==> config.mk <==
export PLATFORM = asap7
export DESIGN_NAME = crcu_apb_master
export DESIGN_NICKNAME = d
export VERILOG_FILES = /design/src/rtl/crcu_apb_pkg.sv /design/src/rtl/crcu_apb_timeout_cnt.sv /design/src/rtl/crcu_apb_master.sv
export SDC_FILE = /design/constraint.sdc
export NUM_CORES = 1
export LEC_CHECK = 0
export BUFFER_PORTS_ARGS = -buffer_cell BUFx4_ASAP7_75t_R
export CORE_UTILIZATION = 51
export CORNER = BC
export DETAILED_ROUTE_END_ITERATION = 12
export PLACE_DENSITY = 0.83
export SLEW_MARGIN = 20
export SYNTH_ARGS = -nofsm -noshare
export SYNTH_HDL_FRONTEND = slang
export SYNTH_SLANG_ARGS = --single-unit
==> constraint.sdc <==
# times in ps, capacitances in fF
create_clock -name CRCU_CLK -period 320 [get_ports CRCU_CLK]
set_input_delay 96 -clock CRCU_CLK [delete_from_list [all_inputs] [get_ports CRCU_CLK]]
set_output_delay 96 -clock CRCU_CLK [all_outputs]
set_load 1 [all_outputs]
==> src/rtl/crcu_apb_pkg.sv <==
`default_nettype none
// +----------------------------------------------------------------------+
// | crcu_apb_pkg : shared types and widths for the CRCU APB requester    |
// | Rev 1.0                                                              |
// +----------------------------------------------------------------------+
package crcu_apb_pkg;

    localparam int CRCU_APB_ADDR_W = 32;
    localparam int CRCU_APB_DATA_W = 32;

    typedef enum logic [1:0] {
        IDLE   = 2'd0,
        SETUP  = 2'd1,
        ACCESS = 2'd2,
        RESP   = 2'd3
    } crcu_apb_state_e;

    typedef struct packed {
        logic                       write;
        logic [CRCU_APB_ADDR_W-1:0] addr;
        logic [CRCU_APB_DATA_W-1:0] wdata;
    } crcu_apb_cmd_t;

    typedef struct packed {
        logic [CRCU_APB_DATA_W-1:0] rdata;
        logic                       err;
        logic                       timeout;
    } crcu_apb_rsp_t;

endpackage
`default_nettype wire

==> src/rtl/crcu_apb_timeout_cnt.sv <==
`default_nettype none
// +----------------------------------------------------------------------+
// | crcu_apb_timeout_cnt : ACCESS-phase wait-state counter, flags expiry |
// | Rev 1.0                                                              |
// +----------------------------------------------------------------------+
module crcu_apb_timeout_cnt #(
    parameter int TIMEOUT_CYCLES = 255
) (
    input  logic clk,
    input  logic rst,
    input  logic clear,
    input  logic enable,
    output logic expired
);

    localparam int CNT_W = ($clog2(TIMEOUT_CYCLES + 1) > 8) ? $clog2(TIMEOUT_CYCLES + 1) : 8;

    logic [CNT_W-1:0] r_cnt;

    // Holds at the limit so a late PREADY cannot wrap the count.
    always_ff @(posedge clk or posedge rst) begin
        if (rst) begin
            r_cnt <= '0;
        end else if (clear) begin
            r_cnt <= '0;
        end else if (enable && !expired) begin
            r_cnt <= r_cnt + CNT_W'(1);
        end
    end

    assign expired = (r_cnt == CNT_W'(TIMEOUT_CYCLES));

endmodule
`default_nettype wire

==> src/rtl/crcu_apb_master.sv <==
`default_nettype none
// +----------------------------------------------------------------------+
// | crcu_apb_master : command/response to APB requester (one in flight). |
// | Optional ACCESS timeout when CRCU_APB_TIMEOUT_EN is defined. Rev 1.0 |
// +----------------------------------------------------------------------+
module crcu_apb_master
    import crcu_apb_pkg::*;
#(
    parameter int TIMEOUT_CYCLES = 255
) (
    input  logic        CRCU_CLK,
    input  logic        CRCU_RST,
    input  logic        cmd_valid,
    output logic        cmd_ready,
    input  logic        cmd_write,
    input  logic [31:0] cmd_addr,
    input  logic [31:0] cmd_wdata,
    output logic        rsp_valid,
    input  logic        rsp_ready,
    output logic [31:0] rsp_rdata,
    output logic        rsp_err,
    output logic        rsp_timeout,
    output logic        PSEL,
    output logic        PENABLE,
    output logic        PWRITE,
    output logic [31:0] PADDR,
    output logic [31:0] PWDATA,
    input  logic        PREADY,
    input  logic        PSLVERR,
    input  logic [31:0] PRDATA
);

    crcu_apb_state_e r_state, w_next;
    crcu_apb_cmd_t   r_cmd;
    crcu_apb_rsp_t   r_rsp;
    logic            r_ready_en;
    logic            w_accept, w_done, w_tmo, w_expired;
    logic [31:0]     w_addr_aligned;

    assign w_addr_aligned = cmd_addr & 32'hFFFF_FFFC;

`ifdef CRCU_APB_TIMEOUT_EN
    crcu_apb_timeout_cnt #(
        .TIMEOUT_CYCLES (TIMEOUT_CYCLES)
    ) u_timeout_cnt (
        .clk     (CRCU_CLK),
        .rst     (CRCU_RST),
        .clear   (r_state == SETUP),
        .enable  ((r_state == ACCESS) && !PREADY),
        .expired (w_expired)
    );
`else
    assign w_expired = 1'b0;
`endif

    always_ff @(posedge CRCU_CLK or posedge CRCU_RST) begin
        if (CRCU_RST) begin
            r_state <= IDLE;
        end else begin
            r_state <= w_next;
        end
    end

    always_comb begin
        w_next    = r_state;
        cmd_ready = 1'b0;
        PSEL      = 1'b0;
        PENABLE   = 1'b0;
        rsp_valid = 1'b0;
        w_accept  = 1'b0;
        w_done    = 1'b0;
        w_tmo     = 1'b0;
        case (r_state)
            IDLE: begin
                cmd_ready = r_ready_en;
                if (cmd_valid && r_ready_en) begin
                    w_accept = 1'b1;
                    w_next   = SETUP;
                end
            end
            SETUP: begin
                PSEL   = 1'b1;
                w_next = ACCESS;
            end
            ACCESS: begin
                PSEL    = 1'b1;
                PENABLE = 1'b1;
                // A completing PREADY takes priority over an expiring counter.
                if (PREADY) begin
                    w_done = 1'b1;
                    w_next = RESP;
                end else if (w_expired) begin
                    w_tmo  = 1'b1;
                    w_next = RESP;
                end
            end
            RESP: begin
                rsp_valid = 1'b1;
                if (rsp_ready) begin
                    w_next = IDLE;
                end
            end
            default: w_next = IDLE;
        endcase
    end

    // cmd_ready stays low while reset is held and rises on the first edge after release.
    always_ff @(posedge CRCU_CLK or posedge CRCU_RST) begin
        if (CRCU_RST) begin
            r_ready_en <= 1'b0;
            r_cmd      <= '0;
            r_rsp      <= '0;
        end else begin
            r_ready_en <= 1'b1;
            if (w_accept) begin
                r_cmd.write <= cmd_write;
                r_cmd.addr  <= w_addr_aligned;
                r_cmd.wdata <= cmd_write ? cmd_wdata : 32'h0;
            end
            if (w_done) begin
                r_rsp.rdata   <= r_cmd.write ? 32'h0 : PRDATA;
                r_rsp.err     <= PSLVERR;
                r_rsp.timeout <= 1'b0;
            end else if (w_tmo) begin
                r_rsp.rdata   <= 32'h0;
                r_rsp.err     <= 1'b1;
                r_rsp.timeout <= 1'b1;
            end
        end
    end

    assign PWRITE      = r_cmd.write;
    assign PADDR       = r_cmd.addr;
    assign PWDATA      = r_cmd.wdata;
    assign rsp_rdata   = r_rsp.rdata;
    assign rsp_err     = r_rsp.err;
    assign rsp_timeout = r_rsp.timeout;

endmodule
`default_nettype wire

# After elaboration in Yosys (flattened, before gate mapping)
# Index checks and enable logic that the tools add are counted.
# word_totals
memories	0
elab_cells	33
ff_bits	100
rom_bits	0
ramBits	0
latch_bits	0
out_inout_bits	103
inputBits	103
# classes
reduce_logical	4
mux	15
n_addsub	0
eq_ne	6
n_div	0
order_cmp	0
n_bitwise	0
n_mul	0
shift	0
# op_table
op	n
32-bit two-way mux	2
34-bit two-way mux	1
1-bit two-way mux	8
2-bit case mux with 4 select lines	1
2-bit two-way mux	3
2-bit inequality test, second input constant	3
2-bit == test, second input constant	2
3-bit AND reduction	1
2-bit by 1-bit == test with 1-bit output, second input constant	1
2-bit logical NOT	1
2-bit OR reduction	1
1-bit logical AND	1

# Logic depth before layout (Yosys ltp)
# Gate-level depths: netlist (run 1).
# depth
depth_word	3
mapped_depth	5
ltp_nobuf	3

# Least setup slack after synthesis (run 1)
# Ideal clock, no wire load.
# synth_timing
kind	flip-flop to output port
start	reg r_state[1]
end	out PSEL
arrival_time_ps	132.3
path_stages_with_launch	4
path_buffers	2
setup_slack_ps	91.7
required_ps	224.0
cell_sequence	DFFASRHQNx1 -> BUFx2 -> BUFx2 -> XOR2x2
# synth_via
elab_chain_cells	3
elab_cells_between_ends	4
cone_classes	eq/ne: 2; mux: 1; reduce/logical: 1
# synth_rtl
element	line_no	text
from (decl)	crcu_apb_master.sv:33	crcu_apb_state_e r_state, w_next;
from (signal assigned)	crcu_apb_master.sv:60	r_state <= w_next;
2-bit == test / 2-bit by 1-bit == test with 1-bit output (equally long branches)	crcu_apb_master.sv:73	case (r_state)
2-bit OR reduction (no source line) (*)	--	
1-bit two-way mux (*)	crcu_apb_master.sv:73	
to (decl)	crcu_apb_master.sv:23	output logic PSEL,
# Every way passes the cells marked *; elsewhere a longest branch is shown, timed or not.

# Final worst setup path (run 1)
# Same ends and word-level chain as after synthesis.

==> impl_results.md, run 1 <==
* Worst Path Arrival at 185 ps
* CTS tree: done
* Max cap viols at 0
* Final hold slack at 39.80 ps
* Clock share of power at 0.118
* Final worst setup slack at 39.15 ps
* Area Overhead vs Synth at 36.81%
* DR WL/cell at 1.981 µm
* Ratio of cells with drive above 1 in the final layout at 0.3403
* Count of different cell masters after synthesis at 24
* Peak supply drop at 7.520 mV
* Iteration-0 DRC count of the detailed router at 184
* M3 wire len at 773 µm
* Post-DP HPWL at 1191 µm
* Wire length on M2 at 564 µm
* Switching share of total power at 0.3346
* Port Buf Inserts at 200
* Crit. End Element: output pin
* First-pass GRT wire length at 2666 µm
* Syn Area/Cell at 0.1432 µm²
* #FFs+latches synth at 99
* Fin nets at 862
* Area of placed instances at 93.44 µm²
* Cts repair resizes at 0
* Cells after Synth at 486
* Minimum clock period at 280.9 ps
* Fillers at 653
* Drt pass-1 iters at 4
* Pint at 1.535 mW
* Synth top area cells: DFFASRHQNx1 (54%), AND5x1 (11%), INVx1 (8.4%)
* Clock H-tree levels at 3
* Worst hold stages at 1
* Num rows at 42
* Die height at 13.68 µm
* DRC viols at 0
* Root Driver: BUFx4
* Final ANT Viol Nets at 0
* F_max at 3.561 GHz
* Syn. warnings at 1
* Placed instance count at 832
* Fin crit share at 0.8777
* M4 routed WL at 251 µm
* RSZ-0062 raised after global routing: no
* Dominant synthesized flop cell: DFFASRHQNx1
* Final Core Density at 0.7231
* Final Hold Viols at 0
* Post-synth top area share at 0.5393
* Overall power at 2.307 mW
* Initial Util at 0.5286
* Total Routing Usage GR at 0.1080
* Flop pwr share at 0.388
* Routability cong. at 0.5564
* Post-synthesis sequential area ratio at 0.5393
* Relative slew slack at 0.4038
* Area leader, netlist: DFFASRHQNx1
* Slew Viols, Final at 0
* Postcts setup bufs at 0
* Non-filler instance count after layout at 848
* Status: finished, final reports clean
* Vias in the first global route at 5,364
* Via Count at 5,774
* Mapped Area at 69.59 µm²
* Leak at 46.80 nW
* Final setup viols at 0
* Clk pin slew, worst setup/hold paths at 22 ps
* Logic pwr share at 0.493
* Setup TNS at 0 ps
* Clk buf depth at 2
* Multi-input gate area at 21.68 µm²
* Clock latency on the worst-skew pair at 48 ps
* Die outline width at 13.68 µm
* Crit path kind: reg2out
* Switching power at 0.7719 mW
* Core box area at 131.7 µm²
* GRT overflow at 0
* Hold Path Class: reg2reg
* Final Cell Area at 95.21 µm²
* Critical Path RT at 224 ps
* Clk sinks at 99
* Leading post-synthesis cells by instance count: INVx1 (133), DFFASRHQNx1 (99), AND5x1 (64)
* Reg2reg path depth at 4
* Top-count cell post-synth: INVx1
* Crit path max fanout at 68
* Post-Route WL at 1680 µm
* Slew @ Worst Pin at 190.8 ps
* Vias/cell at 6.809
* FF+latch area at 37.53 µm²
* Die ar. at 187.2 µm²
* Hold-fix buffers, CTS at 0
* I/O pin cnt at 206
* Ant diodes at 0
* Crit start category: flip-flop
* P per Cell Area at 24,230 nW/µm²
* Final Skew at 3.307 ps
* Pre-CTS setup slack at 67.82 ps
* Post-synth ARST share at 1.000
* CTS Buf Count at 9
* Largest net degree at the start of global routing at 100
[state kept, by name, summed over array words and instances, names as in the netlist]
signal	cells
PWRITE	1
rsp_rdata	32
PADDR	30
PWDATA	32
rsp_err	1
r_ready_en	1
r_state	2
[layout by cell type, fill, tap and decap left out]
master       instances
OR3x1                2
BUFx4              209
INVx1              132
BUFx8                3
OA21x2               1
TIELOx1              3
INVx4                2
BUFx6f               3
INVx3                2
DFFASRHQNx1         99
NAND3x1              1
AO21x1              36
XOR2x2               1
INVx2                1
BUFx2                1
AOI21x1             32
BUFx3                6
OR4x2                1
AND2x2               1
AND3x1               1
TIEHIx1            100
AO21x2              28
AND2x4               1
AND4x1              32
AND5x1              64
NOR2x1               1
NAND2x1              1
[power by group through the flow]
stage / combinational (mW) / clock [mW] / sequential, mW
final: 1.14 / 0.273 / 0.896
after global routing: 1.19 / 0.289 / 0.907
after CTS: 1.14 / 0.275 / 0.896
after detailed placement: 1.14 / 0 / 0.910
after global placement: 1.13 / 0 / 0.907
after floorplan: 0.641 / 0 / 0.900
[worst max-delay path, cell delays in order, from the launching register on]
cell and delay, ps:
DFFASRHQNx1 52, BUFx6f 26, XOR2x2 35, BUFx4 18
[worst paths after layout]
check                            from      endpoint  slack [ps]
hold reg to reg              PADDR[6]      PADDR[6]          40
hold / removal               PADDR[6]      PADDR[6]          40
min in group asynchronous    CRCU_RST  rsp_rdata[0]          64
setup / recovery           r_state[1]          PSEL          39
setup reg to reg           r_state[1]      PADDR[2]          99
max in group asynchronous    CRCU_RST    PWDATA[20]         191
[area by class of cell]
cell class                 instances  area share
sequential                        99      0.3942
multi-input combinational        203      0.2277
timing repair buffer             209      0.2245
tie                              103     0.04732
clock buffer                      13     0.01593
tap                               84     0.02573
inverter                         134     0.06202
clock inverter                     3    0.002603
[per-layer routing]
layer / up-vias / track usage / share of wire
M7: - / 0 / 0
M6: 0 / 0 / 0
M5: 0 / 0.04533 / 0.054
M4: 111 / 0.05408 / 0.15
M3: 549 / 0.1983 / 0.46
M2: 3035 / 0.2389 / 0.34
M1: 2079 / - / -
[logic make-up (layout without fill, tap and decap cells)]
| logic type | after synthesis | in the layout | share of synthesized area |
|---|---|---|---|
| buffers and inverters | 182 | 359 | 0.1481 |
| and+or+nand+nor | 105 | 105 | 0.1676 |
| DFF | 99 | 99 | 0.5393 |
| AOI/OAI and AO/OA | 97 | 97 | 0.1414 |
| other | 2 | 103 | 0.001257 |
| xor gates and xnor gates | 1 | 1 | 0.002305 |
No activity file was read; power rests on OpenSTA's default activity.
==> inputs of run 2 (changes only) <==
Settings changed: CAP_MARGIN set to 40, MAX_ROUTING_LAYER set to M5.
==> run 2 against run 1 <==
  * Sequential power about the same
  * Combinational power barely moved
  * Die area unchanged
  * Via count down 0.69%
  * Register-to-register slack gained 4 ps
  * Sequential share of layout area rose by 0.054 points
  * Critical path type unchanged
  * Largest power group unchanged
  * Highest routed layer unchanged
==> impl_results.md, run 2 (synthesis gave the netlist of run 1 again) <==
* Status: finished, final reports clean
* Clock share of power at 0.108
* Fin crit share at 0.8993
* Total Routing Usage GR at 0.1429
* Worst Path Arrival at 192 ps
* First-pass GRT wire length at 2698 µm
* Max cap viols at 0
* Clock latency on the worst-skew pair at 48 ps
* Clk buf depth at 2
* Leak at 46.70 nW
* Crit-path cells: BUFx6f > XOR2x2 > BUFx4
* Slew Viols, Final at 0
* Crit start category: flip-flop
* Final Hold Viols at 0
* DR WL/cell at 1.987 µm
* Final setup viols at 0
* P per Cell Area at 23,980 nW/µm²
* Core box area at 131.7 µm²
* Vias/cell at 6.770
* RSZ-0062 raised after global routing: no
* Clk pin slew, worst setup/hold paths at 20 ps
* Hold-fix buffers, CTS at 0
* Post-Route WL at 1683 µm
* Largest net degree at the start of global routing at 69
* Crit path max fanout at 68
* I/O pin cnt at 206
* Die ar. at 187.2 µm²
* Num rows at 42
* Final worst setup slack at 32.22 ps
* M3 wire len at 780 µm
* CP peak stage delay at 52 ps
* Fillers at 684
* M4 routed WL at 239 µm
* Postcts setup bufs at 0
* F_max at 3.475 GHz
* Pre-CTS setup slack at 72.71 ps
* Via Count at 5,734
* Die height at 13.68 µm
* Flop pwr share at 0.392
* Critical Path RT at 224 ps
* Clock H-tree levels at 3
* Peak supply drop at 7.316 mV
* Final Core Density at 0.7221
* Minimum clock period at 287.8 ps
* Drt pass-1 iters at 4
* Final ANT Viol Nets at 0
* Fin nets at 863
* DRC viols at 0
* Port Buf Inserts at 200
* Wire length on M2 at 553 µm
* CTS tree: done
* Crit. End Element: output pin
* Vias in the first global route at 5,394
* Setup TNS at 0 ps
* Area Overhead vs Synth at 36.62%
* Root Driver: BUFx4
* CTS Buf Count at 9
* Post-DP HPWL at 1229 µm
* Crit path kind: reg2out
* Max stage delay cell, worst path: DFFASRHQNx1
* Most frequent cells in the layout: BUFx4 (209), INVx1 (132), TIEHIx1 (100)
* GRT overflow at 0
* Iteration-0 DRC count of the detailed router at 198
* Switching power at 0.7609 mW
* Cts repair resizes at 0
* Slew @ Worst Pin at 148.9 ps
* Relative slew slack at 0.5348
* Switching share of total power at 0.3337
* Logic pwr share at 0.500
* Initial Util at 0.5286
* Routability cong. at 0.6053
* Pint at 1.519 mW
* Die outline width at 13.68 µm
* Ant diodes at 0
* Final Skew at 3.119 ps
* Clk sinks at 99
* Commonest non-fill, non-tap cell in the layout: BUFx4
* Hold Path Class: reg2reg
* Ratio of cells with drive above 1 in the final layout at 0.3394
run 2: changes by cell type in the layout (fill, tap and decap cells not counted):
cell    before  now
BUFx6f       3    4
INVx3        2    3
BUFx8        3    2
INVx4        2    0
run 2: path summary, 6_finish.rpt:
path / start / endpoint / slack [ps] / cells past startpoint
worst max-delay path: r_state[1] / PSEL / 32 / 3
worst min-delay path: PADDR[2] / PADDR[2] / 39 / 1
worst max register to register: r_state[1] / PWDATA[18] / 103 / 4
worst min register to register: PADDR[2] / PADDR[2] / 39 / 1
max in group asynchronous: CRCU_RST / rsp_rdata[28] / 172 / 3
min in group asynchronous: CRCU_RST / rsp_rdata[2] / 71 / 2
run 2: cell type report:
type / instances / area (µm²) / area share
flip-flops and latches: 99 / 37.53 / 0.3947
multi-input cells: 203 / 21.68 / 0.2280
inverters: 134 / 5.905 / 0.06211
clock buffers: 12 / 1.341 / 0.01411
clock inverters: 2 / 0.1458 / 0.001534
tie cells: 103 / 4.505 / 0.04739
well taps: 84 / 2.449 / 0.02576
repair buffers: 210 / 21.52 / 0.2263
run 2: power by group through the flow:
| stage | clock network, mW | logic [mW] | registers (mW) |
|---|---|---|---|
| 6_report | 0.246 | 1.14 | 0.895 |
| 4_1_cts | 0.249 | 1.14 | 0.896 |
| 5_1_grt | 0.261 | 1.19 | 0.907 |
| 3_5_place_dp | 0 | 1.14 | 0.910 |
| 2_1_floorplan | 0 | 0.641 | 0.900 |
| 3_3_place_gp | 0 | 1.13 | 0.906 |
run 2: worst max-delay path: cells and delay by family, from the launching register on:
| family | cells | cell delay, ps |
|---|---|---|
| buffers and inverters | 2 | 50 |
| xor gates and xnor gates | 1 | 34 |
| DFF | 1 | 52 |
run 2: routing by layer:
layer / share of wire / global-route usage / vias to the layer above
M6: 0 / - / 0
M5: 0.065 / 0.05183 / 0
M3: 0.46 / 0.2031 / 535
M2: 0.33 / 0.2360 / 3007
M7: 0 / - / -
M4: 0.14 / 0.05366 / 113
M1: - / - / 2079
run 2: metrics by stage:
step / hold slack [ps] / instance area (µm²) / cells / power (mW)
after floorplan: 38.12 / 74.01 / 587 / 1.540
after global placement: 39.16 / 93.59 / 833 / 2.033
after detailed placement: 39.41 / 93.59 / 833 / 2.048
after CTS: 39.58 / 95.08 / 847 / 2.289
after global routing: 40.10 / 95.08 / 847 / 2.358
final: 39.37 / 95.08 / 847 / 2.280
==> inputs of run 3 (changes only) <==
--- a/config.mk
+++ b/config.mk
@@ -9,3 +9,5 @@
 export CAP_MARGIN = 40
-export CORE_UTILIZATION = 51
+export CELL_PAD_IN_SITES_DETAIL_PLACEMENT = 0
+export CELL_PAD_IN_SITES_GLOBAL_PLACEMENT = 1
+export CORE_UTILIZATION = 39
 export CORNER = BC
--- a/constraint.sdc
+++ b/constraint.sdc
@@ -4,2 +4,2 @@
 set_output_delay 96 -clock CRCU_CLK [all_outputs]
-set_load 1 [all_outputs]
+set_load 2 [all_outputs]
==> run 3 against run 2 <==
  * Worst setup slack lost 0.20 ps
  * First-iteration DRC count shrank 0.51%
  * Fmax is essentially flat
  * Clock power grew 23%
  * Sequential power is essentially flat
  * Power grew 6.4%
  * Global-route usage shrank 2.2 points
  * Critical path type unchanged
  * Largest power group unchanged
==> impl_results.md, run 3 (synthesis gave the netlist of run 1 again) <==
* Status: finished, final reports clean
* F_max at 3.472 GHz
* Placed instance count at 847
* Vias in the first global route at 5,409
* Hold-fix buffers, CTS at 0
* Final hold slack at 39.62 ps
* Die height at 15.36 µm
* GRT overflow at 0
* Root Driver: BUFx4
* Logic pwr share at 0.506
* Total Routing Usage GR at 0.1212
* R2r setup slk at 108 ps
* Switching power at 0.8595 mW
* Final setup viols at 0
* Setup TNS at 0 ps
* DRC viols at 0
* P per Cell Area at 25,270 nW/µm²
* Final Hold Viols at 0
* Vias/cell at 6.586
* CP peak stage delay at 52 ps
* Crit-path cells: BUFx6f > XOR2x2 > BUFx4
* Clock H-tree levels at 3
* Crit path kind: reg2out
* Max stage delay cell, worst path: DFFASRHQNx1
* Area Overhead vs Synth at 37.99%
* Via Count at 5,684
* Num rows at 49
* Pint at 1.567 mW
* Crit path max fanout at 68
* Fin crit share at 0.8999
* Ant diodes at 0
* Switching share of total power at 0.3542
* Die ar. at 235.9 µm²
* Flop pwr share at 0.370
* Fin nets at 863
* Die outline width at 15.36 µm
* Hold Path Class: reg2reg
* Critical Path RT at 224 ps
* Non-filler instance count after layout at 863
* Worst r2r dst: PWDATA[21]
* Worst setup path start: r_state[1]
* Crit. End Element: output pin
* Clock share of power at 0.125
* Slew Viols, Final at 0
* Slew @ Worst Pin at 165.7 ps
* Peak supply drop at 7.233 mV
* Drt pass-1 iters at 4
* Reg2reg path depth at 3
* Most frequent cells in the layout: BUFx4 (209), INVx1 (132), TIEHIx1 (100)
* Port Buf Inserts at 200
* Clk pin slew, worst setup/hold paths at 21 ps
* Multi-input gate area at 21.68 µm²
* I/O pin cnt at 206
* Clk sinks at 99
* Ratio of cells with drive above 1 in the final layout at 0.3412
* Minimum clock period at 288.0 ps
* First-pass GRT wire length at 2775 µm
* Max cap viols at 0
* Commonest non-fill, non-tap cell in the layout: BUFx4
* DR WL/cell at 2.078 µm
* Post-DP HPWL at 1269 µm
* RSZ-0062 raised after global routing: no
* Cts repair resizes at 0
* CTS Buf Count at 9
* CP Capture Point: PSEL
* Leak at 47.22 nW
* Final ANT Viol Nets at 0
* Routability cong. at 0.6055
* Fillers at 984
* Relative slew slack at 0.4823
* Worst Path Arrival at 192 ps
* R2R Path Start: r_state[0]
* Clk buf depth at 2
* Final Core Density at 0.5464
* Clock latency on the worst-skew pair at 48 ps
* Core box area at 175.7 µm²
* Postcts setup bufs at 0
* Iteration-0 DRC count of the detailed router at 197
* Post-Route WL at 1793 µm
* Largest net degree at the start of global routing at 69
* Final Skew at 2.699 ps
* FF+latch area at 37.53 µm²
* Crit start category: flip-flop
* Initial Util at 0.3960
* CTS tree: done
## run 3: changes by cell type in the layout (fill, tap and decap cells not counted), sizes merged
cell and change:
BUF +2
## run 3: critical path: cells and delay by family (launching register included)
kind	cells	cell delay, ps
buffers and inverters	2	43
xor gates and xnor gates	1	34
DFF	1	52
## run 3: cell type report
class                   instances  share of cell area
clock buffers                  14             0.01928
clock inverters                 2            0.001822
multi-input cells             203              0.2258
tie cells                     103             0.04692
well taps                      98             0.02976
repair buffers                210              0.2241
inverters                     134             0.06149
flip-flops and latches         99              0.3908
## run 3: power groups by stage
stage                     combinational, mW  sequential [mW]  clock, mW
final                                  1.23            0.897      0.302
after global routing                   1.28            0.910      0.320
after CTS                              1.24            0.899      0.308
after detailed placement               1.23            0.914          0
after global placement                 1.22            0.910          0
after floorplan                       0.730            0.900          0
## run 3: worst min-delay path by stage
stage	start	endpoint	cells after the start
after floorplan	PADDR[10]	PADDR[10]	1
after global placement	PADDR[19]	PADDR[19]	1
after detailed placement	PADDR[17]	PADDR[17]	1
after CTS	PADDR[3]	PADDR[3]	1
after global routing	PADDR[25]	PADDR[25]	1
final	PADDR[24]	PADDR[24]	1
## run 3: layer usage
metal / part of all wire / vias up / wire (µm) / GRT usage
M1: - / 2081 / - / -
M4: 0.13 / 110 / 240 / 0.04652
M7: 0 / - / 0 / -
M3: 0.45 / 442 / 808 / 0.1690
M6: 0 / 0 / 0 / -
M5: 0.062 / 0 / 111 / 0.03826
M2: 0.35 / 3051 / 632 / 0.2081
## run 3: metrics by stage
stage | power, mW | cell area (µm²) | worst slack (ps)
after floorplan | 1.630 | 74.01 | 42.39
after global placement | 2.135 | 94.00 | 73.47
after detailed placement | 2.145 | 94.00 | 71.02
after CTS | 2.444 | 96.02 | 27.35
after global routing | 2.513 | 96.02 | 24.01
final | 2.427 | 96.02 | 32.02
